--- src/rtl/uart_cmd_ctrl.sv ---
// uart_cmd_ctrl: parses ASCII monitor commands from the UART RX byte stream into memory/dump strobes and a 32-bit operand.
// Define UART_CMD_ECHO_EN to echo every accepted byte on echo_data/echo_valid.
module uart_cmd_ctrl (
  input  logic        clk,
  input  logic        rst_n,
  input  logic [7:0]  rx_data,
  input  logic        rx_valid,
  input  logic        dump_running,
  input  logic        trush_running,
  output logic [31:0] uart_data,
  output logic        write_address_set,
  output logic        write_data_en,
  output logic        inst_address_set,
  output logic        inst_data_en,
  output logic        read_start_set,
  output logic        read_end_set,
  output logic        read_stop,
  output logic        pgm_start_set,
  output logic        pgm_end_set,
  output logic        pgm_stop,
  output logic        cpu_start,
  output logic        quit_cmd,
  output logic        start_step,
  output logic        start_trush,
  output logic        cmd_error,
  output logic [7:0]  echo_data,
  output logic        echo_valid
);
  typedef enum logic [2:0] {IDLE, CMD, ARG1, ARG2, DATA, SKIP} state_t;
  localparam logic [2:0] C_W = 3'd0, C_I = 3'd1, C_R = 3'd2, C_P = 3'd3, C_G = 3'd4;
  localparam logic [3:0] S_WA = 4'd0, S_WD = 4'd1, S_IA = 4'd2, S_ID = 4'd3, S_RS = 4'd4,
                         S_RE = 4'd5, S_RT = 4'd6, S_PS = 4'd7, S_PE = 4'd8, S_PT = 4'd9,
                         S_GO = 4'd10, S_Q = 4'd11, S_STEP = 4'd12, S_TR = 4'd13, S_ERR = 4'd14;
  state_t      state, state_n, fst;
  logic [2:0]  cmd, cmd_n, let_code;
  logic [31:0] acc, acc_n, data_n;
  logic        has_dig, has_n, dtype, dtype_n;
  logic [14:0] st, st_n;
  logic [3:0]  fs, nib;
  logic        is_dec, is_hex, is_del, is_term, is_q, is_s, is_t, is_let, busy, accept;
  assign is_dec  = rx_data >= 8'h30 && rx_data <= 8'h39;
  assign is_hex  = is_dec || (rx_data >= 8'h61 && rx_data <= 8'h66) || (rx_data >= 8'h41 && rx_data <= 8'h46);
  assign nib     = is_dec ? rx_data[3:0] : rx_data[3:0] + 4'd9;
  assign is_del  = rx_data == 8'h20;
  assign is_term = rx_data == 8'h0d || rx_data == 8'h0a;
  assign is_q    = rx_data == 8'h71;
  assign is_s    = rx_data == 8'h73;
  assign is_t    = rx_data == 8'h74;
  assign is_let  = rx_data == 8'h77 || rx_data == 8'h69 || rx_data == 8'h72 || rx_data == 8'h70 || rx_data == 8'h67;
  assign let_code = rx_data == 8'h77 ? C_W : rx_data == 8'h69 ? C_I : rx_data == 8'h72 ? C_R :
                    rx_data == 8'h70 ? C_P : C_G;
  assign busy    = dump_running | trush_running;
  assign accept  = rx_valid & (~busy | is_q);
  // strobe and follow-on state for a field close in the current argument state
  always_comb begin
    fs = S_GO;
    fst = SKIP;
    case (state)
      ARG1: begin
        fs  = cmd == C_W ? S_WA : cmd == C_I ? S_IA : cmd == C_R ? S_RS : cmd == C_P ? S_PS : S_GO;
        fst = (cmd == C_W || cmd == C_I) ? DATA : (cmd == C_R || cmd == C_P) ? ARG2 : SKIP;
      end
      ARG2: fs = cmd == C_P ? S_PE : S_RE;
      DATA: begin
        fs  = cmd == C_I ? S_ID : S_WD;
        fst = DATA;
      end
      default: ;
    endcase
  end
  always_comb begin
    state_n = state;
    cmd_n = cmd;
    acc_n = acc;
    has_n = has_dig;
    data_n = uart_data;
    dtype_n = dtype;
    st_n = '0;
    if (accept) begin
      acc_n = '0;
      has_n = 1'b0;
      if (is_q && (busy || state == IDLE || state == CMD)) begin
        st_n[S_Q]  = 1'b1;
        st_n[S_RT] = dump_running & ~dtype;
        st_n[S_PT] = dump_running & dtype;
        state_n = SKIP;
      end else begin
        case (state)
          IDLE, CMD: begin
            state_n = is_let ? ARG1 : (is_del | is_term) ? IDLE : SKIP;
            cmd_n = is_let ? let_code : cmd;
            st_n[S_STEP] = is_s;
            st_n[S_TR] = is_t;
            st_n[S_ERR] = ~(is_let | is_del | is_term | is_s | is_t);
          end
          SKIP: state_n = is_term ? IDLE : SKIP;
          default:
            if (is_hex) begin
              acc_n = {acc[27:0], nib};
              has_n = 1'b1;
            end else if (is_del | is_term) begin
              if (has_dig) begin
                data_n = acc;
                st_n[fs] = 1'b1;
                state_n = fst;
                dtype_n = state == ARG2 ? cmd == C_P : dtype;
              end
              if (is_term) state_n = IDLE;
            end else begin
              st_n[S_ERR] = 1'b1;
              state_n = SKIP;
            end
        endcase
      end
    end
  end
  always_ff @(posedge clk or negedge rst_n)
    if (!rst_n) begin
      state <= IDLE;
      cmd <= C_W;
      acc <= '0;
      has_dig <= 1'b0;
      uart_data <= '0;
      dtype <= 1'b0;
      st <= '0;
    end else begin
      state <= state_n;
      cmd <= cmd_n;
      acc <= acc_n;
      has_dig <= has_n;
      uart_data <= data_n;
      dtype <= dtype_n;
      st <= st_n;
    end
  assign write_address_set = st[S_WA];
  assign write_data_en     = st[S_WD];
  assign inst_address_set  = st[S_IA];
  assign inst_data_en      = st[S_ID];
  assign read_start_set    = st[S_RS];
  assign read_end_set      = st[S_RE];
  assign read_stop         = st[S_RT];
  assign pgm_start_set     = st[S_PS];
  assign pgm_end_set       = st[S_PE];
  assign pgm_stop          = st[S_PT];
  assign cpu_start         = st[S_GO];
  assign quit_cmd          = st[S_Q];
  assign start_step        = st[S_STEP];
  assign start_trush       = st[S_TR];
  assign cmd_error         = st[S_ERR];
`ifdef UART_CMD_ECHO_EN
  always_ff @(posedge clk or negedge rst_n)
    if (!rst_n) begin
      echo_data <= '0;
      echo_valid <= 1'b0;
    end else begin
      echo_valid <= accept;
      if (accept) echo_data <= rx_data;
    end
`else
  assign echo_data = '0;
  assign echo_valid = 1'b0;
`endif
endmodule

--- config.mk ---
export PLATFORM = asap7
export DESIGN_NAME = uart_cmd_ctrl
export DESIGN_NICKNAME = d
export VERILOG_FILES = /design/src/rtl/uart_cmd_ctrl.sv
export SDC_FILE = /design/constraint.sdc
export NUM_CORES = 1
export LEC_CHECK = 0
export BUFFER_PORTS_ARGS = -buffer_cell BUFx2_ASAP7_75t_R
export CORE_MARGIN = 1
export CORE_UTILIZATION = 55
export CORNER = TC
export CTS_CLUSTER_SIZE = 25
export DETAILED_ROUTE_END_ITERATION = 8
export PLACE_DENSITY = 0.78
export SETUP_SLACK_MARGIN = 10.0
export SLEW_MARGIN = 0
export SYNTH_ARGS = -nofsm -noshare
export SYNTH_HDL_FRONTEND = slang
export SYNTH_SLANG_ARGS = --single-unit
export TNS_END_PERCENT = 20
--- constraint.sdc ---
# times in ps, capacitances in fF
create_clock -name clk -period 364 [get_ports clk]
set_input_delay 36.4 -clock clk [delete_from_list [all_inputs] [get_ports clk]]
set_output_delay 36.4 -clock clk [all_outputs]
set_load 5 [all_outputs]
--- asap7_excerpts/config.mk ---
# Some lines of asap7/config.mk
# A value set with ?= is a default, which the design's own settings replace.
export DONT_USE_CELLS          = *x1p*_ASAP7* *xp*_ASAP7*
export DONT_USE_CELLS          += SDF* ICG*
export PLACE_DENSITY ?= 0.60
export MIN_ROUTING_LAYER       ?= M2
export MIN_CLK_ROUTING_LAYER   ?= M4
export MAX_ROUTING_LAYER       ?= M7
--- asap7_excerpts/tech.lef ---
# Some lines of asap7/lef/asap7_tech_1x_201209.lef
LAYER M2
  TYPE ROUTING ;
  DIRECTION HORIZONTAL ;
  WIDTH 0.018 ;
  PITCH 0.045 0.036 ;
END M2
LAYER M3
  TYPE ROUTING ;
  DIRECTION VERTICAL ;
  PITCH 0.036 ;
  WIDTH 0.018 ;
END M3
LAYER M4
  TYPE ROUTING ;
  DIRECTION HORIZONTAL ;
  PITCH 0.048 ;
  WIDTH 0.024 ;
END M4
LAYER M5
  TYPE ROUTING ;
  DIRECTION VERTICAL ;
  PITCH 0.048 ;
  WIDTH 0.024 ;
END M5
LAYER M6
  TYPE ROUTING ;
  DIRECTION HORIZONTAL ;
  PITCH 0.064 ;
  WIDTH 0.032 ;
END M6
LAYER M7
  TYPE ROUTING ;
  DIRECTION VERTICAL ;
  PITCH 0.064 ;
  WIDTH 0.032 ;
  TYPE ROUTING ;
  DIRECTION VERTICAL ;
END M7
# Some lines of asap7/lef/asap7sc7p5t_28_R_1x_220121a.lef
SITE asap7sc7p5t
  CLASS CORE ;
  SIZE 0.054 BY 0.270 ;
END asap7sc7p5t
--- asap7_excerpts/setRC.tcl ---
# Some lines of asap7/setRC.tcl
# Resistance in kohm and capacitance in fF, per um of wire. Final timing uses extracted values instead.
set_layer_rc -layer M2 -resistance 4.62311E-02 -capacitance 1.84542E-01
set_layer_rc -layer M3 -resistance 3.63251E-02 -capacitance 1.53955E-01
set_layer_rc -layer M4 -resistance 2.03083E-02 -capacitance 1.89434E-01
set_layer_rc -layer M5 -resistance 1.93005E-02 -capacitance 1.71593E-01
set_layer_rc -layer M6 -resistance 1.18619E-02 -capacitance 1.76146E-01
set_layer_rc -layer M7 -resistance 1.25311E-02 -capacitance 1.47030E-01
set_wire_rc -signal -resistance 3.23151E-02 -capacitance 1.73323E-01
set_wire_rc -clock -resistance 5.13971E-02 -capacitance 1.44549E-01
--- asap7_excerpts/cells.lib ---
/* An excerpt, not the whole library; the values are those that the flow read. Cells: for some kinds
   of gate, the type with the most instances after synthesis of run 1. It also covers part of the
   worst setup path after layout of run 1. Delay tables are given for some arcs of that path, cut to
   the rows and columns near its slews and loads. Where several tables fit an arc's edges, the
   slowest sets its delay; tables that set no delay on this path are left out. Units and nominal
   conditions, the same in each file, are given once. Other cells, attributes and tables are
   omitted. */
/* asap7/lib/NLDM/asap7sc7p5t_INVBUF_RVT_TT_nldm_220122.lib.gz */
library (asap7sc7p5t_INVBUF_RVT_TT_nldm_211120) {
  delay_model : table_lookup;
  capacitive_load_unit (1,ff);
  leakage_power_unit : "1pW";
  time_unit : "1ps";
  voltage_unit : "1V";
  nom_temperature : 25;
  nom_voltage : 0.7;
  operating_conditions (PVT_0P7V_25C) {
    process : 1;
    temperature : 25;
    voltage : 0.7;
  }
  lu_table_template (delay_template_7x7_x1) {
    variable_1 : input_net_transition;
    variable_2 : total_output_net_capacitance;
  }
  cell (BUFx6f_ASAP7_75t_R) {
    area : 0.1458;
    pin (Y) {
      direction : output;
      function : "A";
      timing () {
        related_pin : "A";
        timing_sense : positive_unate;
        timing_type : combinational;
        cell_fall (delay_template_7x7_x1) {
          index_1 ("20, 40, 80");
          index_2 ("46.08, 92.16");
          values ( \
            "46.7578, 72.028", \
            "53.0502, 78.4474", \
            "61.9839, 87.2891" \
          );
        }
      }
    }
    pin (A) {
      direction : input;
      capacitance : 1.20287;
      rise_capacitance : 1.20169;
      fall_capacitance : 1.20287;
    }
  }
  cell (INVx1_ASAP7_75t_R) {
    area : 0.04374;
    leakage_power () {
      value : 51.1588;
    }
    pin (Y) {
      direction : output;
      function : "!A";
    }
    pin (A) {
      direction : input;
      capacitance : 0.619928;
      rise_capacitance : 0.619928;
      fall_capacitance : 0.619647;
    }
  }
}
/* asap7/lib/NLDM/asap7sc7p5t_OA_RVT_TT_nldm_211120.lib.gz */
library (asap7sc7p5t_OA_RVT_TT_nldm_211120) {
  lu_table_template (delay_template_7x7_x1) {
    variable_1 : input_net_transition;
    variable_2 : total_output_net_capacitance;
  }
  cell (OA21x2_ASAP7_75t_R) {
    area : 0.10206;
    leakage_power () {
      value : 177.822;
    }
    pin (Y) {
      direction : output;
      function : "(A1 * B) + (A2 * B)";
      timing () {
        related_pin : "B";
        timing_sense : positive_unate;
        timing_type : combinational;
        when : "(A1 * !A2)";
        cell_rise (delay_template_7x7_x1) {
          index_1 ("10, 20, 40");
          index_2 ("1.44, 2.88");
          values ( \
            "22.9436, 26.6196", \
            "25.2324, 28.9025", \
            "29.2952, 33.0099" \
          );
        }
      }
    }
    pin (A1) {
      direction : input;
      capacitance : 0.554684;
      rise_capacitance : 0.547145;
      fall_capacitance : 0.554684;
    }
    pin (A2) {
      direction : input;
      capacitance : 0.584891;
      rise_capacitance : 0.583924;
      fall_capacitance : 0.584891;
    }
    pin (B) {
      direction : input;
      capacitance : 0.572654;
      rise_capacitance : 0.572654;
      fall_capacitance : 0.565111;
    }
  }
}
/* asap7/lib/NLDM/asap7sc7p5t_SEQ_RVT_TT_nldm_220123.lib */
library (asap7sc7p5t_SEQ_RVT_TT_nldm_220123) {
  lu_table_template (delay_template_7x7) {
    variable_1 : input_net_transition;
    variable_2 : total_output_net_capacitance;
  }
  cell (DFFASRHQNx1_ASAP7_75t_R) {
    area : 0.37908;
    leakage_power () {
      value : 288.555;
    }
    pin (QN) {
      direction : output;
      function : "IQN";
      timing () {
        related_pin : "CLK";
        timing_sense : non_unate;
        timing_type : rising_edge;
        cell_rise (delay_template_7x7) {
          index_1 ("20, 40, 80");
          index_2 ("5.76, 11.52, 23.04");
          values ( \
            "84.197, 108.496, 154.343", \
            "89.7751, 114.05, 160.054", \
            "97.6775, 121.97, 167.944" \
          );
        }
      }
    }
    pin (CLK) {
      direction : input;
      capacitance : 0.462899;
      rise_capacitance : 0.462899;
      fall_capacitance : 0.461096;
    }
    pin (D) {
      direction : input;
      capacitance : 0.561679;
      rise_capacitance : 0.561679;
      fall_capacitance : 0.558755;
    }
    pin (RESETN) {
      direction : input;
      capacitance : 0.73979;
      rise_capacitance : 0.73979;
      fall_capacitance : 0.737324;
    }
    pin (SETN) {
      direction : input;
      capacitance : 1.07945;
      rise_capacitance : 1.07724;
      fall_capacitance : 1.07945;
    }
    ff (IQN,IQNN) {
      clear : "!SETN";
      clocked_on : "CLK";
      next_state : "!D";
      preset : "!RESETN";
    }
  }
}
/* asap7/lib/NLDM/asap7sc7p5t_SIMPLE_RVT_TT_nldm_211120.lib.gz */
library (asap7sc7p5t_SIMPLE_RVT_TT_nldm_211120) {
  lu_table_template (delay_template_7x7_x1) {
    variable_1 : input_net_transition;
    variable_2 : total_output_net_capacitance;
  }
  cell (NAND2x1_ASAP7_75t_R) {
    area : 0.08748;
    leakage_power () {
      value : 91.2355;
    }
    pin (Y) {
      direction : output;
      function : "(!A) + (!B)";
      timing () {
        related_pin : "B";
        timing_sense : negative_unate;
        timing_type : combinational;
        cell_rise (delay_template_7x7_x1) {
          index_1 ("80, 160");
          index_2 ("0.72, 1.44");
          values ( \
            "24.1527, 30.6965", \
            "33.4962, 42.2914" \
          );
        }
      }
    }
    pin (A) {
      direction : input;
      capacitance : 0.990183;
      rise_capacitance : 0.990183;
      fall_capacitance : 0.953971;
    }
    pin (B) {
      direction : input;
      capacitance : 0.990331;
      rise_capacitance : 0.988843;
      fall_capacitance : 0.990331;
    }
  }
  cell (OR2x2_ASAP7_75t_R) {
    area : 0.08748;
    pin (Y) {
      direction : output;
      function : "(A) + (B)";
      timing () {
        related_pin : "B";
        timing_sense : positive_unate;
        timing_type : combinational;
        cell_rise (delay_template_7x7_x1) {
          index_1 ("10, 20, 40, 80");
          index_2 ("1.44, 2.88");
          values ( \
            "19.582, 23.0386", \
            "22.9323, 26.2979", \
            "28.5069, 31.9444", \
            "36.1369, 39.7059" \
          );
        }
      }
    }
    pin (A) {
      direction : input;
      capacitance : 0.506717;
      rise_capacitance : 0.495458;
      fall_capacitance : 0.506717;
    }
    pin (B) {
      direction : input;
      capacitance : 0.520764;
      rise_capacitance : 0.520764;
      fall_capacitance : 0.519559;
    }
  }
  cell (OR3x1_ASAP7_75t_R) {
    area : 0.08748;
    leakage_power () {
      value : 98.7865;
    }
    pin (Y) {
      direction : output;
      function : "(A) + (B) + (C)";
    }
    pin (A) {
      direction : input;
      capacitance : 0.591509;
      rise_capacitance : 0.591509;
      fall_capacitance : 0.589412;
    }
    pin (B) {
      direction : input;
      capacitance : 0.553062;
      rise_capacitance : 0.541743;
      fall_capacitance : 0.553062;
    }
    pin (C) {
      direction : input;
      capacitance : 0.553348;
      rise_capacitance : 0.540973;
      fall_capacitance : 0.553348;
    }
  }
}
## Yosys cells after proc, flatten, opt, wreduce, memory -nomap -nowiden

Cells that the tools add are included.
Widths: inputs -> output; s select.

| operators by class | value |
|---|---|
| shift-type cells | 0 |
| multiply operators | 0 |
| add/subtract/negate cells | 1 |
| reductions and logical operators | 24 |
| divide/modulo/power cells | 0 |
| bitwise gates (word level) | 16 |
| $lt $le $gt $ge | 8 |
| multiplexer cells | 46 |
| eq/ne operators | 21 |

Operators by type and width:

| operator | count |
|---|---|
| $mux 32 | 3 |
| $eq 8x7->1 const B | 8 |
| $mux 15 | 3 |
| $mux 3 | 15 |
| $mux 4 | 6 |
| $pmux 3 s2 | 3 |
| $eq 8x4->1 const B | 2 |
| $ge 8x7->1 const B | 2 |
| $le 8x7->1 const B | 2 |
| $mux 14 | 1 |
| $eq 3x2->1 const B | 4 |
| $mux 12 | 1 |
| $pmux 4 s3 | 1 |
| $logic_or 1x1->1 | 11 |
| $mux 1 | 9 |
| $eq 8x6->1 const B | 1 |
| $ge 8x6->1 const B | 1 |
| $le 8x6->1 const B | 1 |
| $or 1x1->1 | 7 |
| $reduce_and 7->1 | 1 |
| $eq 3x1->1 const B | 2 |
| $eq 3x3->1 const B | 2 |
| $logic_not 3->1 | 2 |
| $mux 6 | 1 |
| 15 further kinds | 27 |

| word-level totals | value |
|---|---|
| latch bits | 0 |
| memories | 0 |
| register bits | 87 |
| input bits | 13 |
| output and inout bits | 56 |
| ROM bits | 0 |
| word-level logic and storage cells | 123 |
| bits in writable memories | 0 |

## Longest topological paths before layout

Gate-level depths: netlist of run 1.

| logic depth | value |
|---|---|
| depth after elaboration | 16 |
| mapped depth | 9 |
| mapped depth without buffers | 6 |

## Least setup slack after synthesis of run 1

OpenSTA, ideal clock, no wires.

| timing path | value |
|---|---|
| kind | reg-to-reg |
| start point | register state[0] |
| end point | register uart_data[0] |
| setup time | 19.0 ps |
| required time | 345.0 ps |
| path slack | 78.9 ps |
| cell stages (with the launch flop) | 10 |
| clock period less this slack | 285.1 ps |
| data arrival time | 266.1 ps |
| buffers on the path | 3 |
| path through | DFFASRHQNx1 > BUFx2 > INVx2 > OA21x2 > OR2x2 > AOI211x1 > BUFx5 > BUFx6f > NAND2x1 > OA21x2 |

| between the ends | value |
|---|---|
| word-level cells in the longest chain between the ends | 6 |
| elaborated cells between the ends (all ways) | 10 |
| classes of those cells | 2 x eq/ne; 2 x bitwise; 6 x reduce/logical |

Ends and longest elaborated chain:

| element | RTL line | text |
|---|---|---|
| start: declaration | 34 | `state_t state, state_n, fst;` |
| start signal: assignment | 127 | `state <= state_n;` |
| $logic_not 3->1 | 82, 88 |  |
| $logic_or 1x1->1 (2 in series) | 82 | `if (is_q && (busy \|\| state == IDLE \|\| state == CMD)) begin` |
| $logic_and 1x1->1 | 82 |  |
| $not 1->1 (no line) | - |  |
| $reduce_and 6->1 (no line) * | - |  |
| end signal: assignment | 131 | `uart_data <= data_n;` |
| end: declaration | 10 | `output logic [31:0] uart_data,` |

Every way passes the cells marked *; elsewhere a longest branch is shown, timed or not.
A chain may end at the register's enable or synchronous reset.

## Final worst setup path of run 1

| timing path | value |
|---|---|
| start point | register state[2] |
| end point | register uart_data[5] |

Same word-level chain as after synthesis.

## Use of the excerpt's cells after synthesis of run 1

Instances and area:

| cell | count | area of all instances (µm²) |
|---|---|---|
| DFFASRHQNx1 | 87 | 32.980 |
| INVx1 | 66 | 2.887 |
| NAND2x1 | 46 | 4.024 |
| OR3x1 | 42 | 3.674 |
| OA21x2 | 41 | 4.184 |
| OR2x2 | 5 | 0.437 |
| BUFx6f | 4 | 0.583 |
| other types (32) | 158 | 16.854 |
| all cells | 449 | 65.625 |

## Worst setup path after layout of run 1, arc by arc

With extracted wires. A load is pins plus wire; the timer also models wire resistance, so a delay can differ from the table's value at that load.

| start of the path | value |
|---|---|
| kind | reg-to-reg |
| clock arrival at the launching flip-flop | 62.5 ps |

Arc by arc:

| cell | arc | edge in and out | wire delay to the input (ps) | input slew (ps) | fanout | output load (fF) | cell delay (ps) |
|---|---|---|---|---|---|---|---|
| DFFASRHQNx1 | CLK to QN | rise to rise | 0.0 | 25.3 | 10 | 8.27 | 95.4 |
| OA21x2 | A1 to Y | rise to rise | 2.2 | 87.8 | 4 | 3.72 | 45.6 |
| OR2x2 | B to Y | rise to rise | 0.3 | 23.8 | 2 | 2.10 | 25.5 |
| AOI211x1 | B to Y | rise to fall | 0.2 | 14.2 | 1 | 1.30 | 13.3 |
| BUFx6f | A to Y | fall to fall | 0.1 | 32.5 | 64 | 57.07 | 36.5 |
| NAND2x1 | B to Y | fall to rise | 40.7 | 142.3 | 1 | 0.86 | 33.0 |
| OA21x2 | B to Y | rise to rise | 0.1 | 35.5 | 1 | 0.84 | 26.8 |

| at the end point | value |
|---|---|
| data arrival time | 382.3 ps |
| required time | 410.2 ps |
| path slack | 27.9 ps |

==> impl_metrics.json, run 1 <==
{
  "clock_power_share": 0.362,
  "p_switching_mw": 0.1705,
  "tritoncts": "built",
  "hold_class": "in -> reg",
  "routedWlPerCell_um": 1.618,
  "design_power_total_mw": 0.4391,
  "skew_ps": 4.334,
  "dp_hpwl_um": 771.4,
  "timing.reg2reg.setup_slack_ps": 28,
  "floorplan.die.height_um": 12.92,
  "grt_first_pass_wirelength_um": 1789,
  "detail_route.first_pass.iterations": 3,
  "cp_data_arrival_time_ps": 382,
  "clkLatencyLatePin_ps": 64,
  "floorplan.die_area_um2": 167.0,
  "num_rows": 40,
  "cellInternalPower_mw": 0.2686,
  "maxCapViolations": 0,
  "clk_pin_slew_ps": 25,
  "synthesis.yosys.warnings": 1,
  "die_x_um": 12.92,
  "synthCells": 449,
  "numClockSinks": 87,
  "startpoint": "state[2]$_DFFE_PN0P_",
  "setup_tns_ps": 0,
  "globalplace.congestion": 0.5122,
  "top_level_ports": 69,
  "period_needed_ps": 336.1,
  "setup_violations": 0,
  "worst_setup_path_end_kind": "register",
  "total_power_per_unit_cell_area_nw_per_um2": 5812,
  "grt_setup_unrepaired": "false",
  "max_clock_freq_ghz": 2.975,
  "routed-via-count": 4371,
  "worst_slew_margin_rel": 0.4898,
  "track_usage": 0.08099,
  "cts_max_path_buffers": 2,
  "outcome": "complete, no violations",
  "synth.distinct_cells": 39,
  "drt-total-wl_um": 1081,
  "timing.final.max_slew_violations": 0,
  "power.combinational.fraction": 0.234,
  "clk_root_buffer_cell": "BUFx4_ASAP7_75t_R",
  "start_util": 0.5598,
  "crit_required_ps": 410,
  "worst-slew-pin-transition_ps": 163.2,
  "syn2layout_area_growth_pct": 15.13,
  "core_um2": 117.2,
  "diodes": 0,
  "final_net_count": 597,
  "r2r_path_start": "state[2]$_DFFE_PN0P_",
  "dpl.cell_count": 651,
  "seq_total_area_yosys": 0.5026,
  "yosys_register_bits": 87,
  "reg_power_frac": 0.404,
  "drive_gt1_frac": 0.2755,
  "mappedNetlistArea_um2": 65.63,
  "drcViolationCount": 0,
  "crit_fanout": 64,
  "avgSynthCellArea_um2": 0.1462,
  "grt_overflow": 0,
  "finish.cell_count_without_fillers": 668,
  "number_of_global_route_vias_before_repair": 3970,
  "grt_start_max_net_pins": 88,
  "detail_route.vias_per_cell": 6.543,
  "final.period_utilization": 0.9233,
  "num-fill-cells": 656,
  "power_switching_share": 0.3882,
  "setup.worst_path.start_class": "register",
  "cts_setup_buffers": 0,
  "min-delay-start": "dump_running",
  "number_of_violations_reported_at_the_end_of_detailed_routing_iteration_0": 122,
  "share_of_the_core_filled_with_cells_in_the_final_layout": 0.6445,
  "setup.worst_path.class": "reg -> reg",
  "worst_hold_slack_ps": 8.125,
  "drt.antenna.violating_nets": 0,
  "cts-buffers-inserted": 9,
  "numPortBuffers": 59,
  "fin_hold_viols": 0,
  "cts.htree.levels": 3,
  "power_leakage_nw": 56.45,
  "ir_drop_v": 0.003071
}
synth_stat cells:
cell                     number  area (um2)
BUFx5_ASAP7_75t_R             1      0.1166
NOR3x1_ASAP7_75t_R            2      0.3208
NOR2x1_ASAP7_75t_R            7      0.6124
AO21x1_ASAP7_75t_R           13       1.137
AOI211x1_ASAP7_75t_R          3      0.5249
DFFASRHQNx1_ASAP7_75t_R      87       32.98
AOI21x1_ASAP7_75t_R           8      0.9331
AND2x4_ASAP7_75t_R            1      0.1458
BUFx6f_ASAP7_75t_R            4      0.5832
AO221x1_ASAP7_75t_R           2      0.2916
OR5x1_ASAP7_75t_R             1      0.1166
TIEHIx1_ASAP7_75t_R           1     0.04374
INVx2_ASAP7_75t_R             1     0.05832
AOI22x1_ASAP7_75t_R           1      0.1458
OAI21x1_ASAP7_75t_R          33       3.849
OR4x2_ASAP7_75t_R             3      0.3499
AND3x2_ASAP7_75t_R            3      0.3062
TIELOx1_ASAP7_75t_R           1     0.04374
OR4x1_ASAP7_75t_R             7      0.7144
NOR2x2_ASAP7_75t_R            1      0.1458
BUFx4f_ASAP7_75t_R            2      0.2333
BUFx3_ASAP7_75t_R             6      0.5249
INVx1_ASAP7_75t_R            66       2.887
OR3x1_ASAP7_75t_R            42       3.674
AND5x1_ASAP7_75t_R            2      0.2333
AND2x2_ASAP7_75t_R           10      0.8748
OA21x2_ASAP7_75t_R           41       4.184
AND4x2_ASAP7_75t_R            3      0.3499
AND3x1_ASAP7_75t_R           10      0.8748
OA211x2_ASAP7_75t_R           3      0.3499
OA31x2_ASAP7_75t_R            1      0.2187
AND3x4_ASAP7_75t_R            1      0.2041
OR5x2_ASAP7_75t_R             1      0.1312
BUFx2_ASAP7_75t_R            23       1.677
XNOR2x2_ASAP7_75t_R           5      0.8019
NAND2x1_ASAP7_75t_R          46       4.024
AO31x2_ASAP7_75t_R            1      0.2333
AND5x2_ASAP7_75t_R            1      0.2916
OR2x2_ASAP7_75t_R             5      0.4374
sequential cells by signal, summed over array words and instances, names as in the netlist:
signal,cells
dtype,1
has_dig,1
st,15
uart_data,32
state,3
cmd,3
acc,32
path summary, 6_finish.rpt:
check                      depth (start not counted)                        to
setup / recovery                                   6  uart_data[5]$_DFFE_PN0P_
hold / removal                                     3           st[6]$_DFF_PN0_
setup reg to reg                                   6  uart_data[5]$_DFFE_PN0P_
hold reg to reg                                    1       acc[28]$_DFFE_PN0P_
max in group asynchronous                          3  uart_data[7]$_DFFE_PN0P_
min in group asynchronous                          3           st[3]$_DFF_PN0_
cells by family after synthesis:
group                  synth area share
flip-flops                       0.5026
other                          0.001333
AND/OR/NAND/NOR                  0.2104
XOR/XNOR                        0.01222
buffers and inverters           0.09265
AO/OA/AOI/OAI                    0.1808
power groups by stage:
| stage | Combinational, mW | Sequential [mW] | Clock [mW] |
|---|---|---|---|
| 4_1_cts | 0.102 | 0.177 | 0.160 |
| 3_3_place_gp | 0.0997 | 0.183 | 0 |
| 5_1_grt | 0.108 | 0.178 | 0.169 |
| 2_1_floorplan | 0.0949 | 0.176 | 0 |
| 3_5_place_dp | 0.101 | 0.183 | 0 |
| 6_report | 0.103 | 0.177 | 0.159 |
layout make-up:
cell class                 count  area (um2)  area share
sequential                    87       32.98      0.4365
timing repair buffer          66       5.074     0.06716
tie                           96       4.199     0.05558
clock inverter                 4      0.3791    0.005017
tap                           80       2.333     0.03088
multi-input combinational    257       26.48      0.3504
clock buffer                  11       1.166     0.01544
inverter                      67       2.945     0.03898
metrics by stage:
| step | worst slack, ps | cell area (um2) |
|---|---|---|
| after floorplan | 78.92 | 69.74 |
| after global placement | 48.36 | 73.86 |
| after detailed placement | 44.31 | 73.86 |
| after CTS | 57.33 | 75.48 |
| after global routing | 34.23 | 75.55 |
| final | 27.92 | 75.55 |
timing repair:
item | 4_1_cts | 5_1_grt
hold buffers | 1 | 1
resized for setup | 0 | 0
hold endpoints to repair | 2 | 10
endpoints found under the setup margin | 0 | 0
critical path, cell delays in order, from the launching register on:
cell and delay, ps:
DFFASRHQNx1_ASAP7_75t_R 95, OA21x2_ASAP7_75t_R 46, OR2x2_ASAP7_75t_R 25, AOI211x1_ASAP7_75t_R 13, BUFx6f_ASAP7_75t_R 36, NAND2x1_ASAP7_75t_R 33
OA21x2_ASAP7_75t_R 27
layer usage:
layer | vias up | GRT usage | routed length, um
M2 | 2459 | 0.1790 | 381
M1 | 1636 | - | -
M6 | 0 | 0 | 0
M7 | - | 0 | 0
M4 | 49 | 0.02092 | 84
M3 | 227 | 0.1662 | 567
M5 | 0 | 0.03255 | 47
layout by cell type, fill, tap and decap left out, types with 2 or more instances in the layout:
cell type                 n
AOI21x1_ASAP7_75t_R       8
AND5x1_ASAP7_75t_R        2
AND2x2_ASAP7_75t_R       10
OA21x2_ASAP7_75t_R       41
BUFx4_ASAP7_75t_R         9
AND4x2_ASAP7_75t_R        3
BUFx3_ASAP7_75t_R         3
TIEHIx1_ASAP7_75t_R      87
BUFx2_ASAP7_75t_R        61
AOI211x1_ASAP7_75t_R      3
OAI21x1_ASAP7_75t_R      33
NOR3x1_ASAP7_75t_R        2
OR2x2_ASAP7_75t_R         5
NOR2x1_ASAP7_75t_R        7
INVx1_ASAP7_75t_R        66
TIELOx1_ASAP7_75t_R       9
AO221x1_ASAP7_75t_R       2
NAND2x1_ASAP7_75t_R      46
OR4x1_ASAP7_75t_R         7
AND3x1_ASAP7_75t_R       10
AO21x1_ASAP7_75t_R       13
BUFx6f_ASAP7_75t_R        3
OA211x2_ASAP7_75t_R       3
AND3x2_ASAP7_75t_R        3
OR3x1_ASAP7_75t_R        42
OR4x2_ASAP7_75t_R         3
XNOR2x2_ASAP7_75t_R       5
DFFASRHQNx1_ASAP7_75t_R  87
Note: power is estimated with default switching activity, not from simulation.
==> run 2, diff against run 1 <==
==> constraint.sdc (replaced) <==
# times in ps, capacitances in fF
create_clock -name clk -period 364 [get_ports clk]
set_input_delay 72.8 -clock clk [delete_from_list [all_inputs] [get_ports clk]]
set_output_delay 72.8 -clock clk [all_outputs]
set_load 5 [all_outputs]
==> impl_metrics.json, run 2 (synthesis results as in run 1) <==
{
  "cpLargestDelayFamily": "flip-flops",
  "crit_path_top_delay_cell": "DFFASRHQNx1_ASAP7_75t_R",
  "cts-resized-gates": 0,
  "floorplan.die.height_um": 12.92,
  "skew_ps": 4.415,
  "r2r_path_start": "state[2]$_DFFE_PN0P_",
  "critical_path.cell_chain": "INVx1, AND3x1, AO21x1, AO221x1, AND2x4, AND3x2",
  "fin_hold_viols": 0,
  "ir_drop_v": 0.003972,
  "grt_setup_unrepaired": "false",
  "grt_first_pass_wirelength_um": 1848,
  "timing.final.max_slew_violations": 0,
  "die_x_um": 12.92,
  "drt.antenna.violating_nets": 0,
  "numClockSinks": 87,
  "clk_root_buffer_cell": "BUFx4_ASAP7_75t_R",
  "drt-total-wl_um": 1096,
  "core_um2": 117.2,
  "dp_hpwl_um": 820.2,
  "number_of_global_route_vias_before_repair": 4139,
  "cts.htree.levels": 3,
  "setup.worst_path.start_class": "register",
  "floorplan.die_area_um2": 167.0,
  "total_power_per_unit_cell_area_nw_per_um2": 5851,
  "grt_start_max_net_pins": 56,
  "worst_slew_margin_rel": 0.6486,
  "crit_required_ps": 412,
  "grt_overflow": 0,
  "worst-path-buf-inv": 1,
  "final.period_utilization": 0.8286,
  "dpl.cell_count": 653,
  "diodes": 0,
  "dpl_cell_area_um2": 74.10,
  "detail_route.first_pass.iterations": 4,
  "power_leakage_nw": 56.98,
  "routedWlPerCell_um": 1.638,
  "cp_data_arrival_time_ps": 350,
  "outcome": "complete, no violations",
  "pre_cts_slack_ps": 14.78,
  "m2Wirelength_um": 375,
  "hold_buffers": 0,
  "worst-slew-pin-transition_ps": 112.4,
  "setup.worst_path.class": "reg -> reg",
  "maxCapViolations": 0,
  "num-fill-cells": 617,
  "detail_route.vias_per_cell": 6.414,
  "critPathMaxStageDelay_ps": 97,
  "track_usage": 0.08467,
  "num_rows": 40,
  "drcViolationCount": 0,
  "number_of_violations_reported_at_the_end_of_detailed_routing_iteration_0": 199,
  "design_power_total_mw": 0.4457,
  "largest_registers": "acc x32, uart_data x32, st x15",
  "dr_wl_m4_um": 102,
  "syn2layout_area_growth_pct": 16.06,
  "crit_fanout": 10,
  "layout.area.seq_um2": 32.98,
  "tritoncts": "built",
  "multi_input_comb_area_um2": 26.48,
  "max_clock_freq_ghz": 3.316,
  "globalplace.congestion": 0.5179,
  "numPortBuffers": 59,
  "post-route-cell-area_um2": 76.17,
  "layout.cells.most_common_list": "DFFASRHQNx1_ASAP7_75t_R, TIEHIx1_ASAP7_75t_R, INVx1_ASAP7_75t_R",
  "top_level_ports": 69,
  "start_util": 0.5598,
  "startpoint": "state[2]$_DFFE_PN0P_",
  "worst_setup_path_end_kind": "register",
  "setup_violations": 0,
  "period_needed_ps": 301.6,
  "setup_tns_ps": 0,
  "wl_m3_um": 566,
  "drive_gt1_frac": 0.2767,
  "cts_setup_buffers": 0,
  "finish.cell_count_without_fillers": 669,
  "hold_class": "in -> async",
  "clk_pin_slew_ps": 28,
  "final_net_count": 597,
  "cts_max_path_buffers": 2,
  "timing.final.ws_setup_ps": 62.40,
  "clkLatencyLatePin_ps": 66,
  "routed-via-count": 4291,
  "cts-buffers-inserted": 9
}
==> run 2: layout make-up <==
class | instances | area share
clock buffers | 10 | 0.01302
clock inverters | 6 | 0.01417
inverters | 67 | 0.03867
multi-input cells | 257 | 0.3476
flip-flops and latches | 87 | 0.4330
well taps | 80 | 0.03063
tie cells | 96 | 0.05513
repair buffers | 66 | 0.06776
==> run 2: metrics by stage <==
step / hold WS (ps) / utilization
floorplan: 51.64 / -
global placement: 58.88 / 0.6321
detailed placement: 59.07 / 0.6321
CTS: 14.57 / 0.6498
global route: 14.54 / 0.6498
finish: 14.04 / 0.6498
==> run 2: path summary, 6_finish.rpt <==
| path | to | slack [ps] | cells past startpoint |
|---|---|---|---|
| min | st[4]$_DFF_PN0_ | 14 | 1 |
| min reg2reg | acc[30]$_DFFE_PN0P_ | 57 | 1 |
| max | st[4]$_DFF_PN0_ | 62 | 6 |
| max reg2reg | st[4]$_DFF_PN0_ | 62 | 6 |
| max in group asynchronous | uart_data[1]$_DFFE_PN0P_ | 251 | 2 |
| min in group clk | st[9]$_DFF_PN0_ | 24 | 2 |
==> run 2: power breakdown <==
part | leakage, nW | internal (mW) | switching (mW)
Combinational | 42.5 | 0.0383 | 0.0649
Clock | 1.96 | 0.0586 | 0.107
Sequential | 12.5 | 0.167 | 0.00986
Total | 57.0 | 0.264 | 0.181
==> run 2: per-layer routing <==
metal  vias to the layer above  track usage  share of wire
M6                           0            0              0
M5                           2      0.03677          0.047
M4                          57      0.02573          0.093
M2                        2348       0.1828           0.34
M7                           -            0              0
M3                         247       0.1721           0.52
M1                        1637            -              -
==> run 3, diff against run 2 <==
==> constraint.sdc (replaced) <==
# times in ps, capacitances in fF
create_clock -name clk -period 287 [get_ports clk]
set_input_delay 57.4 -clock clk [delete_from_list [all_inputs] [get_ports clk]]
set_output_delay 57.4 -clock clk [all_outputs]
set_load 5 [all_outputs]
==> impl_metrics.json, run 3 (synthesis results as in run 1) <==
{
  "tritoncts": "built",
  "grt_first_pass_wirelength_um": 1922,
  "ir_drop_v": 0.004807,
  "crit_fanout": 29,
  "diodes": 0,
  "period_needed_ps": 271.3,
  "num_rows": 40,
  "layout.cells.most_common_list": "DFFASRHQNx1_ASAP7_75t_R, TIEHIx1_ASAP7_75t_R, INVx1_ASAP7_75t_R",
  "worst_setup_path_end_kind": "register",
  "numPortBuffers": 59,
  "maxCapViolations": 0,
  "worst-slew-pin-transition_ps": 104.3,
  "detail_route.first_pass.iterations": 3,
  "worst_hold_slack_ps": 0.4842,
  "drive_gt1_frac": 0.3380,
  "finish.cell_count_without_fillers": 719,
  "drt.antenna.violating_nets": 0,
  "hold_buffers": 0,
  "total_power_per_unit_cell_area_nw_per_um2": 7336,
  "number_of_global_route_vias_before_repair": 4265,
  "drcViolationCount": 0,
  "cts.htree.levels": 3,
  "globalplace.congestion": 0.5357,
  "syn2layout_area_growth_pct": 23.06,
  "floorplan.die_area_um2": 167.0,
  "drt-total-wl_um": 1157,
  "crit_required_ps": 335,
  "timing.reg2reg.setup_slack_ps": 16,
  "top_level_ports": 69,
  "skew_ps": 4.478,
  "grt_setup_unrepaired": "true",
  "start_util": 0.5598,
  "routed-via-count": 4593,
  "dp_hpwl_um": 871.4,
  "dpl.cell_count": 697,
  "timing.final.ws_setup_ps": 15.67,
  "clk_pin_slew_ps": 26,
  "power_leakage_nw": 65.70,
  "pre_cts_slack_ps": -21.39,
  "detail_route.vias_per_cell": 6.388,
  "floorplan.die.height_um": 12.92,
  "cts_max_path_buffers": 2,
  "setup_violations": 0,
  "r2r_path_start": "state[1]$_DFFE_PN0P_",
  "max_clock_freq_ghz": 3.686,
  "share_of_the_core_filled_with_cells_in_the_final_layout": 0.6889,
  "dpl_cell_area_um2": 78.53,
  "routedWlPerCell_um": 1.609,
  "fin_hold_viols": 0,
  "setup.worst_path.start_class": "register",
  "final.period_utilization": 0.9454,
  "final_net_count": 647,
  "clk_root_buffer_cell": "BUFx4_ASAP7_75t_R",
  "outcome": "complete, no violations",
  "crit-reg2reg-capture": "uart_data[4]$_DFFE_PN0P_",
  "setup.worst_path.class": "reg -> reg",
  "number_of_violations_reported_at_the_end_of_detailed_routing_iteration_0": 172,
  "worst_slew_margin_rel": 0.6740,
  "design_power_total_mw": 0.5924,
  "setup_tns_ps": 0,
  "numClockSinks": 87,
  "timing.final.max_slew_violations": 0,
  "clkLatencyLatePin_ps": 64,
  "die_x_um": 12.92,
  "largest_registers": "acc x32, uart_data x32, st x15",
  "reg2reg_depth": 6,
  "cts-buffers-inserted": 9,
  "startpoint": "state[1]$_DFFE_PN0P_",
  "hold_class": "in -> async",
  "core_um2": 117.2,
  "post-route-cell-area_um2": 80.76,
  "cp_data_arrival_time_ps": 320,
  "grt_start_max_net_pins": 38,
  "grt_overflow": 0,
  "track_usage": 0.08756
}
run 3: changes by cell type in the layout (fill, tap and decap cells not counted), moves of 2 or more:
cell	previous run	this run
BUFx6f_ASAP7_75t_R	4	9
CKINVDCx6p67_ASAP7_75t_R	2	0
INVx4_ASAP7_75t_R	2	0
BUFx10_ASAP7_75t_R	0	2
INVx3_ASAP7_75t_R	0	2
BUFx3_ASAP7_75t_R	4	46
run 3: per-layer routing:
layer | track usage | routed length (um)
M2 | 0.1922 | 411
M3 | 0.1826 | 599
M4 | 0.02140 | 105
M5 | 0.03404 | 41
M6 | 0 | 0
M7 | 0 | 0
run 3: critical path: stages, from the launching register on:
cell and delay, ps:
DFFASRHQNx1_ASAP7_75t_R 64, BUFx3_ASAP7_75t_R 28, AND2x4_ASAP7_75t_R 23, AO31x2_ASAP7_75t_R 22, AOI211x1_ASAP7_75t_R 33, BUFx6f_ASAP7_75t_R 40, OA21x2_ASAP7_75t_R 32
run 3: power breakdown:
| part | internal, mW | leakage, nW | switching, mW |
|---|---|---|---|
| Clock | 0.0825 | 1.88 | 0.122 |
| Combinational | 0.0746 | 51.3 | 0.0955 |
| Sequential | 0.213 | 12.5 | 0.00568 |
run 3: layout make-up:
type | instances | area (um2)
sequential | 87 | 32.98
fill | 620 | 36.46
clock inverter | 4 | 0.3645
inverter | 67 | 2.960
tie | 96 | 4.199
timing repair buffer | 116 | 10.07
clock buffer | 12 | 1.239
tap | 80 | 2.333
multi-input combinational | 257 | 26.61
run 3: repair_timing:
item                                    CTS  global route
gates resized for setup                   0             3
setup buffers                             0             5
endpoints found under the setup margin    0            33
endpoints found under the hold margin     0             0
run 3: worst max-delay path by stage:
stage	endpoint	slack, ps	cells after the start
2_1_floorplan	acc[25]$_DFFE_PN0P_	-3	8
3_3_place_gp	state[1]$_DFFE_PN0P_	-19	7
3_5_place_dp	state[1]$_DFFE_PN0P_	-21	7
4_1_cts	st[0]$_DFF_PN0_	14	7
5_1_grt	uart_data[16]$_DFFE_PN0P_	6	6
6_report	uart_data[4]$_DFFE_PN0P_	16	6
